<file path="src/rtl/obj_ram_arbiter_if.sv">
// Bus between the three object-RAM writers and the arbiter, plus the RAM write port.
// master = writer/RAM side, slave = arbiter side.
interface obj_ram_arbiter_if #(
    parameter int ADDR_W = 8,
    parameter int DATA_W = 8
);
    logic [2:0]          req;
    logic [2:0]          done;
    logic [3*ADDR_W-1:0] addr_in;
    logic [3*DATA_W-1:0] data_in;
    logic [2:0]          we_in;
    logic [2:0]          grant;
    logic [ADDR_W-1:0]   mem_address;
    logic [DATA_W-1:0]   mem_data;
    logic                mem_we;
    logic                busy;
    logic                timeout_err;
    logic [1:0]          timeout_id;
    logic                range_err;

    modport master (
        output req, done, addr_in, data_in, we_in,
        input  grant, mem_address, mem_data, mem_we, busy,
        input  timeout_err, timeout_id, range_err
    );

    modport slave (
        input  req, done, addr_in, data_in, we_in,
        output grant, mem_address, mem_data, mem_we, busy,
        output timeout_err, timeout_id, range_err
    );
endinterface

</file>
<file path="src/rtl/obj_ram_arbiter.sv">
// Round-robin arbiter with per-grant watchdog for the object RAM write port.
// Optional per-owner address window check enabled by OBJ_RAM_RANGE_CHECK_EN.
//
// state | meaning
// IDLE  | no owner; pick next requester round-robin from r_rr_ptr
// OWN   | owner's addr/data/we forwarded to the RAM; hold counter running
// GAP   | one-cycle bubble with grant and mem_we low before the next pick
module obj_ram_arbiter #(
    parameter int ADDR_W  = 8,
    parameter int DATA_W  = 8,
    parameter int TIMEOUT = 64,
    parameter int R0_LO   = 192,
    parameter int R0_HI   = 255,
    parameter int R1_LO   = 64,
    parameter int R1_HI   = 191,
    parameter int R2_LO   = 0,
    parameter int R2_HI   = 63
) (
    input logic               clk,
    input logic               reset,
    obj_ram_arbiter_if.slave  bus
);

    localparam int                CNT_W    = 8;
    localparam logic [CNT_W-1:0]  CNT_LAST = CNT_W'(TIMEOUT - 1);

    // Window test is (addr - LO) <= (HI - LO) in modular arithmetic
    localparam logic [ADDR_W-1:0] LO0   = ADDR_W'(R0_LO);
    localparam logic [ADDR_W-1:0] SPAN0 = ADDR_W'(R0_HI - R0_LO);
    localparam logic [ADDR_W-1:0] LO1   = ADDR_W'(R1_LO);
    localparam logic [ADDR_W-1:0] SPAN1 = ADDR_W'(R1_HI - R1_LO);
    localparam logic [ADDR_W-1:0] LO2   = ADDR_W'(R2_LO);
    localparam logic [ADDR_W-1:0] SPAN2 = ADDR_W'(R2_HI - R2_LO);

    typedef enum logic [1:0] {
        IDLE = 2'd0,
        OWN  = 2'd1,
        GAP  = 2'd2
    } state_t;

    state_t            r_state;
    logic [2:0]        r_grant;
    logic [1:0]        r_owner;
    logic [1:0]        r_rr_ptr;
    logic [CNT_W-1:0]  r_cnt;
    logic              r_busy;
    logic              r_timeout_err;
    logic [1:0]        r_timeout_id;

    logic [ADDR_W-1:0] w_own_addr;
    logic [DATA_W-1:0] w_own_data;
    logic              w_own_we;
    logic              w_own_req;
    logic              w_own_done;
    logic [1:0]        w_next1;
    logic [1:0]        w_next2;
    logic [1:0]        w_pick;
    logic [ADDR_W-1:0] w_mem_address;
    logic [DATA_W-1:0] w_mem_data;
    logic              w_mem_we;
    logic              w_range_err;

    always_comb begin
        w_own_addr = '0;
        w_own_data = '0;
        w_own_we   = 1'b0;
        w_own_req  = 1'b0;
        w_own_done = 1'b0;
        case (r_owner)
            2'd0: begin
                w_own_addr = bus.addr_in[0 +: ADDR_W];
                w_own_data = bus.data_in[0 +: DATA_W];
                w_own_we   = bus.we_in[0];
                w_own_req  = bus.req[0];
                w_own_done = bus.done[0];
            end
            2'd1: begin
                w_own_addr = bus.addr_in[ADDR_W +: ADDR_W];
                w_own_data = bus.data_in[DATA_W +: DATA_W];
                w_own_we   = bus.we_in[1];
                w_own_req  = bus.req[1];
                w_own_done = bus.done[1];
            end
            2'd2: begin
                w_own_addr = bus.addr_in[2*ADDR_W +: ADDR_W];
                w_own_data = bus.data_in[2*DATA_W +: DATA_W];
                w_own_we   = bus.we_in[2];
                w_own_req  = bus.req[2];
                w_own_done = bus.done[2];
            end
            default: ;
        endcase
    end

    // Search order rr_ptr+1, rr_ptr+2, rr_ptr (mod 3)
    always_comb begin
        w_next1 = (r_rr_ptr == 2'd2) ? 2'd0 : r_rr_ptr + 2'd1;
        w_next2 = (w_next1 == 2'd2) ? 2'd0 : w_next1 + 2'd1;
        if (bus.req[w_next1]) begin
            w_pick = w_next1;
        end else if (bus.req[w_next2]) begin
            w_pick = w_next2;
        end else begin
            w_pick = r_rr_ptr;
        end
    end

`ifdef OBJ_RAM_RANGE_CHECK_EN
    logic w_in_range;

    always_comb begin
        w_in_range = 1'b0;
        case (r_owner)
            2'd0:    w_in_range = ((w_own_addr - LO0) <= SPAN0);
            2'd1:    w_in_range = ((w_own_addr - LO1) <= SPAN1);
            2'd2:    w_in_range = ((w_own_addr - LO2) <= SPAN2);
            default: w_in_range = 1'b0;
        endcase
    end
`else
    logic w_unused_cfg;
    assign w_unused_cfg = ^{LO0, SPAN0, LO1, SPAN1, LO2, SPAN2};
`endif

    always_comb begin
        w_mem_address = '0;
        w_mem_data    = '0;
        w_mem_we      = 1'b0;
        w_range_err   = 1'b0;
        if (r_state == OWN) begin
            w_mem_address = w_own_addr;
            w_mem_data    = w_own_data;
`ifdef OBJ_RAM_RANGE_CHECK_EN
            w_mem_we      = w_own_we & w_in_range;
            w_range_err   = w_own_we & ~w_in_range;
`else
            w_mem_we      = w_own_we;
`endif
        end
    end

    always_ff @(posedge clk) begin
        if (reset) begin
            r_state       <= IDLE;
            r_grant       <= 3'b000;
            r_owner       <= 2'd0;
            r_rr_ptr      <= 2'd2;
            r_cnt         <= '0;
            r_busy        <= 1'b0;
            r_timeout_err <= 1'b0;
            r_timeout_id  <= 2'd0;
        end else begin
            r_timeout_err <= 1'b0;
            case (r_state)
                IDLE: begin
                    if (|bus.req) begin
                        r_owner  <= w_pick;
                        r_rr_ptr <= w_pick;
                        r_grant  <= 3'b001 << w_pick;
                        r_cnt    <= '0;
                        r_busy   <= 1'b1;
                        r_state  <= OWN;
                    end
                end
                OWN: begin
                    r_cnt <= r_cnt + 1'b1;
                    if (w_own_done || !w_own_req || (r_cnt == CNT_LAST)) begin
                        r_grant <= 3'b000;
                        r_state <= GAP;
                        // Only a watchdog expiry counts as an error; done/release win ties
                        if (!w_own_done && w_own_req) begin
                            r_timeout_err <= 1'b1;
                            r_timeout_id  <= r_owner;
                        end
                    end
                end
                GAP: begin
                    r_busy  <= 1'b0;
                    r_state <= IDLE;
                end
                default: begin
                    r_grant <= 3'b000;
                    r_busy  <= 1'b0;
                    r_state <= IDLE;
                end
            endcase
        end
    end

    assign bus.grant       = r_grant;
    assign bus.busy        = r_busy;
    assign bus.timeout_err = r_timeout_err;
    assign bus.timeout_id  = r_timeout_id;
    assign bus.mem_address = w_mem_address;
    assign bus.mem_data    = w_mem_data;
    assign bus.mem_we      = w_mem_we;
    assign bus.range_err   = w_range_err;

endmodule

</file>
<file path="src/flat_wrapper.sv">
// flat-port wrapper written by rule: the top's interface ports become plain ports
module obj_ram_arbiter_flat 
#(
    parameter int ADDR_W  = 8,
    parameter int DATA_W  = 8,
    parameter int TIMEOUT = 64,
    parameter int R0_LO   = 192,
    parameter int R0_HI   = 255,
    parameter int R1_LO   = 64,
    parameter int R1_HI   = 191,
    parameter int R2_LO   = 0,
    parameter int R2_HI   = 63
)
  (clk, reset, bus_req, bus_done, bus_addr_in, bus_data_in, bus_we_in, bus_grant, bus_mem_address, bus_mem_data, bus_mem_we, bus_busy, bus_timeout_err, bus_timeout_id, bus_range_err);
  obj_ram_arbiter_if #(.ADDR_W(ADDR_W), .DATA_W(DATA_W)) bus_i ();
  input logic clk;
  input logic reset;
  input wire logic [$bits(bus_i.req)-1:0] bus_req;
  input wire logic [$bits(bus_i.done)-1:0] bus_done;
  input wire logic [$bits(bus_i.addr_in)-1:0] bus_addr_in;
  input wire logic [$bits(bus_i.data_in)-1:0] bus_data_in;
  input wire logic [$bits(bus_i.we_in)-1:0] bus_we_in;
  output wire logic [$bits(bus_i.grant)-1:0] bus_grant;
  output wire logic [$bits(bus_i.mem_address)-1:0] bus_mem_address;
  output wire logic [$bits(bus_i.mem_data)-1:0] bus_mem_data;
  output wire logic [$bits(bus_i.mem_we)-1:0] bus_mem_we;
  output wire logic [$bits(bus_i.busy)-1:0] bus_busy;
  output wire logic [$bits(bus_i.timeout_err)-1:0] bus_timeout_err;
  output wire logic [$bits(bus_i.timeout_id)-1:0] bus_timeout_id;
  output wire logic [$bits(bus_i.range_err)-1:0] bus_range_err;
  assign bus_i.req = bus_req;
  assign bus_i.done = bus_done;
  assign bus_i.addr_in = bus_addr_in;
  assign bus_i.data_in = bus_data_in;
  assign bus_i.we_in = bus_we_in;
  assign bus_grant = bus_i.grant;
  assign bus_mem_address = bus_i.mem_address;
  assign bus_mem_data = bus_i.mem_data;
  assign bus_mem_we = bus_i.mem_we;
  assign bus_busy = bus_i.busy;
  assign bus_timeout_err = bus_i.timeout_err;
  assign bus_timeout_id = bus_i.timeout_id;
  assign bus_range_err = bus_i.range_err;
  obj_ram_arbiter #(.ADDR_W(ADDR_W), .DATA_W(DATA_W), .TIMEOUT(TIMEOUT), .R0_LO(R0_LO), .R0_HI(R0_HI), .R1_LO(R1_LO), .R1_HI(R1_HI), .R2_LO(R2_LO), .R2_HI(R2_HI)) u_core (.clk(clk), .reset(reset), .bus(bus_i));
endmodule
</file>
<file path="config.mk">
export PLATFORM = ihp-sg13g2
export DESIGN_NAME = obj_ram_arbiter_flat
export DESIGN_NICKNAME = d
export VERILOG_FILES = /design/src/rtl/obj_ram_arbiter_if.sv /design/src/rtl/obj_ram_arbiter.sv /design/src/flat_wrapper.sv
export SDC_FILE = /design/constraint.sdc
export NUM_CORES = 1
export LEC_CHECK = 0
export BUFFER_PORTS_ARGS = -buffer_cell sg13g2_buf_2
export CORE_MARGIN = 20
export CORE_UTILIZATION = 43
export DETAILED_ROUTE_END_ITERATION = 10
export GPL_TIMING_DRIVEN = 0
export PLACE_DENSITY = 0.83
export RECOVER_POWER = 100
export SLEW_MARGIN = 20
export SYNTH_ARGS = -nofsm -noshare
export SYNTH_HDL_FRONTEND = slang
export SYNTH_SLANG_ARGS = --single-unit
</file>
<file path="constraint.sdc">
create_clock -name clk -period 2.3 [get_ports clk]
set_input_delay 0.46 -clock clk [delete_from_list [all_inputs] [get_ports clk]]
set_output_delay 0.46 -clock clk [all_outputs]
set_load 0.03 [all_outputs]
</file>
==> flow_metrics.env, run 1 <==
export IMPL_yosysSeqAreaShare_pct=37.28
export IMPL_insertedDiodeCount=0
export IMPL_grt_overflow=0
export IMPL_crit_path_end_kind="primary output"
export IMPL_die_y_um=118.2
export IMPL_via_count=1580
export IMPL_postCtsSetupBuffers=0
export IMPL_timing_fmax_mhz=477.9
export IMPL_cts_resized_gates=0
export IMPL_taps=0
export IMPL_crit_fanout=8
export IMPL_synth_ff_type="dfrbpq_1"
export IMPL_topRoutingLayerUsed="Metal4"
export IMPL_wirelength_um=7067
export IMPL_cts_sinks=20
export IMPL_route_metal4_wl_um=162
export IMPL_track_usage_pct=7.183
export IMPL_fin_cells=291
export IMPL_vias_per_cell=5.430
export IMPL_min_from="u_core.bus.timeout_id[1]"
export IMPL_grt_max_degree=9
export IMPL_hold_viol_final=0
export IMPL_antenna_found_initial=0
export IMPL_fillers=333
export IMPL_clock_latency_ns=0.18
export IMPL_metal3_length_um=2445
export IMPL_synth_top_cells_by_area="dfrbpq_1 (37%), mux2_1 (14%), nor2_1 (8.8%), a22oi_1 (7.4%), nand2_1 (3.3%)"
export IMPL_placed_cells=286
export IMPL_avgSynthCellArea_um2=14.77
export IMPL_rr_endpoint="u_core.bus.grant[1]"
export IMPL_cts_tree="done"
export IMPL_slew_headroom_pct=89.84
export IMPL_arrival_ns=1.63
export IMPL_yosysMostFrequentCell="nor2_1"
export IMPL_hold_depth=2
export IMPL_synth_largest_area_cell="dfrbpq_1"
export IMPL_synth_commonest_cells="nor2_1 (32), mux2_1 (21), dfrbpq_1 (20), a22oi_1 (18), nand2_1 (12)"
export IMPL_path_clk_slew_ns=0.04
export IMPL_critPathKind="reg -> out"
export IMPL_required_ns=1.84
export IMPL_drive_above_1_share_pct=22.34
export IMPL_drv_fanout=0
export IMPL_coreArea_um2=5585
export IMPL_area_growth_pct=36.16
export IMPL_yosysUniqueCellTypes=29
export IMPL_yosysTopAreaCellShare_pct=37.28
export IMPL_clock_tree_root_cell="buf_4"
export IMPL_grt_pass1_vias=1625
export IMPL_hold_class="reg -> reg"
export IMPL_ys_ff_latch=20
export IMPL_first_pass_iters=4
export IMPL_initial_core_util_pct=47.08
export IMPL_port_buffers=81
export IMPL_gp_congestion=0.5152
export IMPL_status="completed"
export IMPL_hpwl_um=6155
export IMPL_reg2reg_slack_ns=0.84
export IMPL_period_share_pct=90.98
export IMPL_rsz0062_at_grt="false"
export IMPL_r2r_start="u_core.r_owner[1]"
export IMPL_crit_path_start_kind="flop"
export IMPL_synthCells=178
export IMPL_drc_errors=0
export IMPL_ff2ff_path_depth=7
export IMPL_cts_buffer_depth=2
export IMPL_numCtsBuffers=5
export IMPL_die_area_um2=13970
export IMPL_ir_drop_v=0.002018
export IMPL_drt_iter0_drc=59
export IMPL_finalSetupTns_ns=0
export IMPL_htreeDepth=2
export IMPL_die_x_um=118.2
export IMPL_fin_skew_ns=0.003451
export IMPL_min_period_ns=2.093
export IMPL_p_leak_nw=138.6
export IMPL_final_nets=352
export IMPL_min_to="u_core.bus.timeout_id[1]"
export IMPL_p_per_area_nw_per_um2=257.2
export IMPL_finalSetupViolations=0
export IMPL_max_cap_violations=0
export IMPL_syn_cell_area_um2=2629
export IMPL_holdWs_ns=0.3095
export IMPL_hold_buffers=0
export IMPL_tightest_slew_ns=0.2549
export IMPL_wl_metal2_um=4458
export IMPL_wl_per_cell_um=24.29
export IMPL_io_pins=84
export IMPL_drv_slew=0
export IMPL_rows=19
export IMPL_grt_pass1_wl_um=11020
export IMPL_ant_nets=0
export IMPL_synth_warning_count=1
## flip-flops by register name (all words and copies together), names as in the netlist
| name | flops |
|---|---|
| u_core.r_cnt | 8 |
| u_core.r_owner | 1 |
| u_core.r_state | 2 |
| u_core.bus.grant | 3 |
| u_core.bus.busy | 1 |
| u_core.bus.timeout_err | 1 |
| u_core.r_rr_ptr | 2 |
| u_core.bus.timeout_id | 2 |
## worst max-delay path, stage by stage, from the launching register on
cell,delay [ns]
dfrbpq_1,0.24
buf_2,0.13
buf_1,0.20
buf_1,0.17
buf_1,0.22
mux2_1,0.21
a22oi_1,0.09
nor2_1,0.05
buf_1,0.15
## cell type report
| type | instances | area (um2) | share of cell area, % |
|---|---|---|---|
| Sequential cell | 20 | 979.8 | 27.37 |
| Tie cell | 21 | 152.4 | 4.257 |
| Buffer | 9 | 83.46 | 2.331 |
| Timing Repair Buffer | 89 | 749.3 | 20.93 |
| Inverter | 5 | 27.22 | 0.7603 |
| Multi-Input combinational cell | 142 | 1515 | 42.32 |
| Clock buffer | 5 | 72.58 | 2.027 |
## worst max path at each step
stage | start | endpoint | slack, ns | depth (start not counted)
final | u_core.r_rr_ptr[0] | bus_mem_data[4] | 0.21 | 8
after CTS | u_core.r_rr_ptr[0] | bus_mem_data[2] | 0.21 | 8
after global routing | u_core.r_rr_ptr[0] | bus_mem_data[5] | 0.05 | 8
after global placement | u_core.r_rr_ptr[0] | bus_mem_address[5] | 0.76 | 6
after floorplan | u_core.r_rr_ptr[0] | bus_mem_address[5] | 0.89 | 5
after detailed placement | u_core.r_rr_ptr[0] | bus_mem_data[2] | 0.43 | 8
## per-stage QoR
stage / total power [mW] / worst slack [ns] / instance area [um2] / util [%]
after global routing: 0.9691 / 0.04547 / 3580 / 64.10
after floorplan: 0.6838 / 0.8933 / 2767 / -
after global placement: 0.7687 / 0.7616 / 3502 / 62.70
after detailed placement: 0.7830 / 0.4276 / 3560 / 63.74
after CTS: 0.9370 / 0.2144 / 3632 / 65.04
final: 0.9208 / 0.2075 / 3580 / 64.10
## cells by family after synthesis
group           count (synthesis)  synth area share [%]
compound gates                 34                 13.16
xor+xnor                        5                 2.761
buf+inv                        14                 4.280
flops                          20                 37.28
mux                            21                 14.50
other cells                     2                0.5522
simple gates                   82                 27.47
## per-layer routing
| metal | track usage [%] | vias to the layer above |
|---|---|---|
| Metal5 | 0 | - |
| Metal4 | 0 | 0 |
| Metal3 | 8.824 | 39 |
| Metal2 | 21.60 | 692 |
| Metal1 | - | 849 |
## report_power, final
group | internal, mW | switching, mW
Sequential | 0.495 | 0.0119
Combinational | 0.114 | 0.148
Clock | 0.0798 | 0.0722
## cells in the final DEF, fill, tap and decap left out
| master | n |
|---|---|
| nand4_1 | 3 |
| tielo | 1 |
| nand2_1 | 12 |
| and4_1 | 4 |
| inv_1 | 5 |
| buf_4 | 5 |
| nand3_1 | 2 |
| tiehi | 20 |
| nand3b_1 | 1 |
| mux2_1 | 21 |
| nor3_1 | 4 |
| buf_1 | 39 |
| xor2_1 | 3 |
| nand2b_1 | 7 |
| nor2_1 | 32 |
| buf_2 | 58 |
| o21ai_1 | 8 |
| a221oi_1 | 1 |
| a22oi_1 | 18 |
| or2_1 | 1 |
| nor2b_1 | 11 |
| and2_1 | 1 |
| xnor2_1 | 2 |
| a21oi_1 | 7 |
| or4_1 | 1 |
| buf_8 | 1 |
| nor3_2 | 1 |
| and3_1 | 2 |
| dfrbpq_1 | 20 |
Note: power is estimated with default switching activity, not from simulation.
==> run 2: changes to the inputs <==
ABC_AREA = 1   (was default)
BUFFER_PORTS_ARGS = -buffer_cell sg13g2_buf_1   (was -buffer_cell sg13g2_buf_2)
PLACE_DENSITY = 0.84   (was 0.83)
==> flow_metrics.env, run 2 <==
export IMPL_status="completed"
export IMPL_pwr_share_clk_pct=16.0
export IMPL_syn_cell_area_um2=2444
export IMPL_min_from="u_core.r_cnt[4]"
export IMPL_cp_slowest_cell="dfrbpq_1"
export IMPL_initial_core_util_pct=45.45
export IMPL_p_int_uw=687.6
export IMPL_metal3_length_um=2556
export IMPL_final_area_um2=3273
export IMPL_period_share_pct=84.13
export IMPL_clock_latency_ns=0.19
export IMPL_synth_top_cells_by_area="dfrbpq_1 (40%), nand2_1 (12%), a21oi_1 (8.9%), a22oi_1 (7.5%), nor2_1 (6.2%)"
export IMPL_ys_ff_latch=20
export IMPL_crit_path_start_kind="flop"
export IMPL_path_clk_slew_ns=0.04
export IMPL_sequentialPowerShare_pct=53.6
export IMPL_hpwl_um=5771
export IMPL_numCtsBuffers=5
export IMPL_via_count=1591
export IMPL_cpPeakStageDelay_ns=0.24
export IMPL_crit_path_end_kind="primary output"
export IMPL_synth_largest_area_cell="dfrbpq_1"
export IMPL_p_leak_nw=139.7
export IMPL_port_buffers=81
export IMPL_arrival_ns=1.48
export IMPL_ir_drop_v=0.001568
export IMPL_timing_fmax_mhz=516.8
export IMPL_required_ns=1.84
export IMPL_cp_top_family="buffers and inverters"
export IMPL_regArea_um2=979.8
export IMPL_holdWs_ns=0.3103
export IMPL_insertedDiodeCount=0
export IMPL_gp_congestion=0.5735
export IMPL_die_x_um=115.4
export IMPL_drv_slew=0
export IMPL_tightest_slew_ns=0.3064
export IMPL_hold_buffers=0
export IMPL_die_area_um2=13310
export IMPL_finalSetupTns_ns=0
export IMPL_regMostFlops="u_core.r_cnt"
export IMPL_drt_iter0_drc=64
export IMPL_slew_headroom_pct=87.78
export IMPL_cts_buffer_depth=2
export IMPL_synth_warning_count=1
export IMPL_final_cell_mix="buf_1 (94), nand2_1 (40), nor2_1 (24), a21oi_1 (24)"
export IMPL_crit_fanout=8
export IMPL_vias_per_cell=5.166
export IMPL_p_per_area_nw_per_um2=297.4
export IMPL_synth_ff_type="dfrbpq_1"
export IMPL_synth_simple_gate_area_share_pct=34.16
export IMPL_critPathLaunch="u_core.r_rr_ptr[0]"
export IMPL_finalSetupViolations=0
export IMPL_track_usage_pct=6.996
export IMPL_synth_commonest_cells="nand2_1 (39), a21oi_1 (24), nor2_1 (21), dfrbpq_1 (20), a22oi_1 (17)"
export IMPL_wl_per_cell_um=21.56
export IMPL_cp_num_buf_inv=5
export IMPL_antenna_found_initial=0
export IMPL_largest_reg_flops=8
export IMPL_rsz0062_at_grt="false"
export IMPL_combPwrFrac_pct=30.4
export IMPL_hold_viol_final=0
export IMPL_yosysTopAreaCellShare_pct=40.10
export IMPL_place_area_um2=3221
export IMPL_grt_pass1_vias=1615
export IMPL_ant_nets=0
export IMPL_drc_errors=0
export IMPL_final_nets=369
export IMPL_cts_sinks=20
export IMPL_synth_compound_gate_area_share_pct=19.06
export IMPL_synthCells=196
export IMPL_rows=19
export IMPL_final_common_cell="buf_1"
export IMPL_yosysUniqueCellTypes=23
export IMPL_postCtsSetupBuffers=0
export IMPL_synthXorXnorAreaFrac_pct=0
export IMPL_avgSynthCellArea_um2=12.47
export IMPL_clock_tree_root_cell="buf_4"
export IMPL_fillers=321
export IMPL_grt_pass1_wl_um=10470
export IMPL_synth_area_mux_share_pct=0
export IMPL_max_cap_violations=0
export IMPL_die_y_um=115.4
export IMPL_wl_metal2_um=3941
export IMPL_htreeDepth=2
export IMPL_yosysMostFrequentCell="nand2_1"
export IMPL_min_period_ns=1.935
export IMPL_yosysSeqAreaShare_pct=40.10
export IMPL_synth_comb_area_leader="simple AND/OR/NAND/NOR gates"
export IMPL_hold_class="reg -> reg"
export IMPL_area_growth_pct=33.93
export IMPL_drive_above_1_share_pct=2.273
export IMPL_fin_skew_ns=0.004704
export IMPL_route_metal4_wl_um=141
export IMPL_multi_input_area_um2=1286
export IMPL_grt_overflow=0
export IMPL_switching_share_pct=29.36
export IMPL_critPathKind="reg -> out"
export IMPL_r2r_start="u_core.r_rr_ptr[0]"
export IMPL_drv_fanout=0
export IMPL_p_total_uw=973.6
export IMPL_taps=0
export IMPL_coreArea_um2=5378
export IMPL_first_pass_iters=4
export IMPL_p_switching_uw=285.8
export IMPL_cp_cell_sequence="inv_1 -> nor2_1 -> buf_1 -> buf_1 -> buf_1 -> nand2_1 -> a21oi_1 -> buf_1"
export IMPL_grt_max_degree=9
export IMPL_cts_tree="done"
export IMPL_cts_resized_gates=0
export IMPL_wirelength_um=6640
export IMPL_path_common_cell="buf_1"
export IMPL_io_pins=84
-- run 2: cell types whose count changed after synthesis, moves of 3 or more --
| cell | change |
|---|---|
| nor2_2 | +4 |
| and4_1 | -4 |
| mux2_1 | -21 |
| xor2_1 | -3 |
| a21oi_1 | +17 |
| nor3_1 | +3 |
| nand2b_1 | -4 |
| nand2_1 | +27 |
| inv_1 | +11 |
| nor2_1 | -11 |
| nand3_1 | +10 |
-- run 2: final timing paths --
check	endpoint	slack, ns	depth (start not counted)
setup / recovery	bus_mem_address[1]	0.36	8
hold / removal	u_core.r_cnt[4]	0.31	2
setup reg to reg	u_core.bus.grant[0]	0.92	10
hold reg to reg	u_core.r_cnt[4]	0.31	2
-- run 2: metrics by stage --
stage          setup WS (ns)  util, %  std cells
6_report              0.3649    60.86        308
5_1_grt               0.2039    60.86        308
4_1_cts               0.3756    61.23        308
3_5_place_dp          0.5894    59.89        303
3_3_place_gp          0.6660    58.94        296
2_1_floorplan         0.8751        -        215
-- run 2: logic make-up after synthesis --
group,count (synthesis)
AND/OR/NAND/NOR,102
other,2
AO/OA/AOI/OAI,48
flip-flops,20
buffers and inverters,24
-- run 2: worst min-delay path: stages (launching register included) --
cell and delay (ns):
dfrbpq_1 0.18, nor2_1 0.06, nor3_1 0.04
-- run 2: power groups by stage --
stage / clock (mW) / combinational [mW] / sequential, mW
finish: 0.156 / 0.296 / 0.522
detailed placement: 0 / 0.301 / 0.529
global route: 0.174 / 0.333 / 0.524
global placement: 0 / 0.286 / 0.528
floorplan: 0 / 0.192 / 0.538
CTS: 0.161 / 0.302 / 0.523
-- run 2: cell type report --
cell class / count / area share [%]
tie cells: 21 / 4.656
repair buffers: 88 / 19.51
flip-flops and latches: 20 / 29.93
inverters: 18 / 3.049
plain buffers: 6 / 1.330
multi-input cells: 150 / 39.30
clock buffers: 5 / 2.217
-- run 2: per-layer routing --
metal | part of all wire [%] | GRT usage (%)
Metal5 | 0 | 0
Metal4 | 2.1 | 0
Metal3 | 38 | 9.685
Metal2 | 59 | 19.61
==> run 3: changes to the inputs <==
ABC_AREA = 0   (was 1)
PLACE_DENSITY = 0.83   (was 0.84)
clock period = 2.02 ns   (was 2.3 ns; I/O delays follow)
==> flow_metrics.env, run 3 (same netlist as run 1, synthesis figures left out) <==
export IMPL_drt_iter0_drc=60
export IMPL_rsz0062_at_grt="false"
export IMPL_rr_endpoint="u_core.bus.grant[0]"
export IMPL_critPathLaunch="u_core.r_rr_ptr[0]"
export IMPL_finalSetupViolations=0
export IMPL_rows=19
export IMPL_wl_per_cell_um=23.82
export IMPL_p_int_uw=775.7
export IMPL_critPathKind="reg -> out"
export IMPL_largest_reg_flops=8
export IMPL_p_per_area_nw_per_um2=298.0
export IMPL_postCtsSetupBuffers=0
export IMPL_layout_setup_ws_ns=0.1412
export IMPL_cpPeakStageDelay_ns=0.26
export IMPL_endpoint="bus_mem_data[0]"
export IMPL_crit_path_start_kind="flop"
export IMPL_cts_tree="done"
export IMPL_grt_pass1_wl_um=10710
export IMPL_die_x_um=118.2
export IMPL_cp_slowest_cell="dfrbpq_1"
export IMPL_min_period_ns=1.879
export IMPL_vias_per_cell=5.378
export IMPL_cp_num_buf_inv=5
export IMPL_cts_resized_gates=1
export IMPL_drive_above_1_share_pct=4.467
export IMPL_hold_class="reg -> reg"
export IMPL_p_switching_uw=263.2
export IMPL_status="completed"
export IMPL_finalSetupTns_ns=0
export IMPL_crit_path_end_kind="primary output"
export IMPL_via_count=1565
export IMPL_metal3_length_um=2454
export IMPL_sequentialPowerShare_pct=55.6
export IMPL_regMostFlops="u_core.r_cnt"
export IMPL_combPwrFrac_pct=27.7
export IMPL_drv_fanout=0
export IMPL_numCtsBuffers=5
export IMPL_cp_cell_sequence="buf_2 -> buf_2 -> buf_2 -> buf_2 -> mux2_1 -> a22oi_1 -> nor2_1 -> buf_1"
export IMPL_wl_metal2_um=4347
export IMPL_cp_top_family="buffers and inverters"
export IMPL_final_cell_mix="buf_1 (92), nor2_1 (32), mux2_1 (21)"
export IMPL_area_growth_pct=32.64
export IMPL_crit_fanout=8
export IMPL_route_metal4_wl_um=130
export IMPL_final_nets=352
export IMPL_cts_buffer_depth=2
export IMPL_p_leak_nw=138.1
export IMPL_hold_buffers=0
export IMPL_clock_latency_ns=0.19
export IMPL_gp_congestion=0.5157
export IMPL_r2r_start="u_core.r_owner[1]"
export IMPL_switching_share_pct=25.33
export IMPL_grt_pass1_vias=1556
export IMPL_grt_max_degree=9
export IMPL_die_area_um2=13970
export IMPL_insertedDiodeCount=0
export IMPL_cts_sinks=20
export IMPL_clock_tree_root_cell="buf_4"
export IMPL_critical_path_depth=8
export IMPL_fillers=346
export IMPL_taps=0
export IMPL_first_pass_iters=4
export IMPL_port_buffers=81
export IMPL_drc_errors=0
export IMPL_path_clk_slew_ns=0.04
export IMPL_final_common_cell="buf_1"
export IMPL_arrival_ns=1.47
export IMPL_grt_overflow=0
export IMPL_ant_nets=0
export IMPL_track_usage_pct=6.934
export IMPL_antenna_found_initial=0
export IMPL_die_y_um=118.2
export IMPL_ir_drop_v=0.003277
export IMPL_io_pins=84
export IMPL_initial_core_util_pct=47.08
export IMPL_period_share_pct=93.01
export IMPL_tightest_slew_ns=0.2445
export IMPL_wirelength_um=6932
export IMPL_htreeDepth=2
export IMPL_drv_slew=0
export IMPL_required_ns=1.62
export IMPL_path_common_cell="buf_2"
export IMPL_coreArea_um2=5585
export IMPL_pwr_share_clk_pct=16.7
export IMPL_dp_slack_ns=0.1675
export IMPL_reg2reg_slack_ns=0.57
export IMPL_timing_fmax_mhz=532.3
export IMPL_hpwl_um=6057
export IMPL_hold_viol_final=0
export IMPL_max_cap_violations=0
export IMPL_ff2ff_path_depth=7
export IMPL_fin_skew_ns=0.001067
export IMPL_slew_headroom_pct=90.25
==> run 3: changes by cell type in the layout (fill, tap and decap cells not counted), sizes merged, moves of 7 or more <==
| cell | before | now |
|---|---|---|
| mux2 | 0 | 21 |
| inv | 18 | 5 |
| nand3 | 12 | 2 |
| nor2 | 25 | 32 |
| a21oi | 24 | 7 |
| nand2 | 40 | 12 |
==> run 3: stage by stage <==
stage | total power [mW] | hold slack [ns] | instance area, um2 | std cells | util, %
3_3_place_gp | 0.8538 | 0.2932 | 3355 | 278 | 60.07
5_1_grt | 1.087 | 0.3212 | 3487 | 291 | 62.44
6_report | 1.039 | 0.3048 | 3487 | 291 | 62.44
4_1_cts | 1.045 | 0.3069 | 3487 | 291 | 62.44
3_5_place_dp | 0.8684 | 0.2958 | 3413 | 286 | 61.11
2_1_floorplan | 0.7786 | 0.3064 | 2767 | 197 | -
==> run 3: power groups by stage <==
stage	registers, mW	logic [mW]	clock network [mW]
2_1_floorplan	0.587	0.192	0
3_3_place_gp	0.582	0.271	0
3_5_place_dp	0.583	0.285	0
4_1_cts	0.577	0.287	0.181
5_1_grt	0.580	0.315	0.192
6_report	0.577	0.288	0.174
==> run 3: final cells by class <==
cell class	count	area, um2	share of cell area (%)
Timing Repair Buffer	89	651.4	18.68
Sequential cell	20	979.8	28.10
Multi-Input combinational cell	142	1519	43.55
Clock buffer	5	72.58	2.081
Tie cell	21	152.4	4.370
Inverter	5	27.22	0.7804
Buffer	9	85.28	2.445
==> run 3: worst min-delay path, stage by stage (launching register included) <==
cell and delay, ns:
dfrbpq_1 0.18, nand2b_1 0.04, a21oi_1 0.05
==> run 3: worst min-delay path by stage <==
| stage | from | endpoint | cells after the start |
|---|---|---|---|
| 2_1_floorplan | u_core.r_cnt[6] | u_core.r_cnt[6] | 2 |
| 3_3_place_gp | u_core.bus.timeout_id[1] | u_core.bus.timeout_id[1] | 2 |
| 3_5_place_dp | u_core.bus.timeout_id[1] | u_core.bus.timeout_id[1] | 2 |
| 4_1_cts | u_core.bus.timeout_id[1] | u_core.bus.timeout_id[1] | 2 |
| 5_1_grt | u_core.bus.timeout_id[0] | u_core.bus.timeout_id[0] | 2 |
| 6_report | u_core.bus.busy | u_core.bus.busy | 2 |
==> run 3: metal layers <==
metal / GRT usage, % / vias up / part of all wire, %
Metal1: - / 848 / -
Metal2: 20.48 / 686 / 63
Metal3: 8.798 / 31 / 35
Metal4: 0 / 0 / 1.9
Metal5: 0 / - / 0
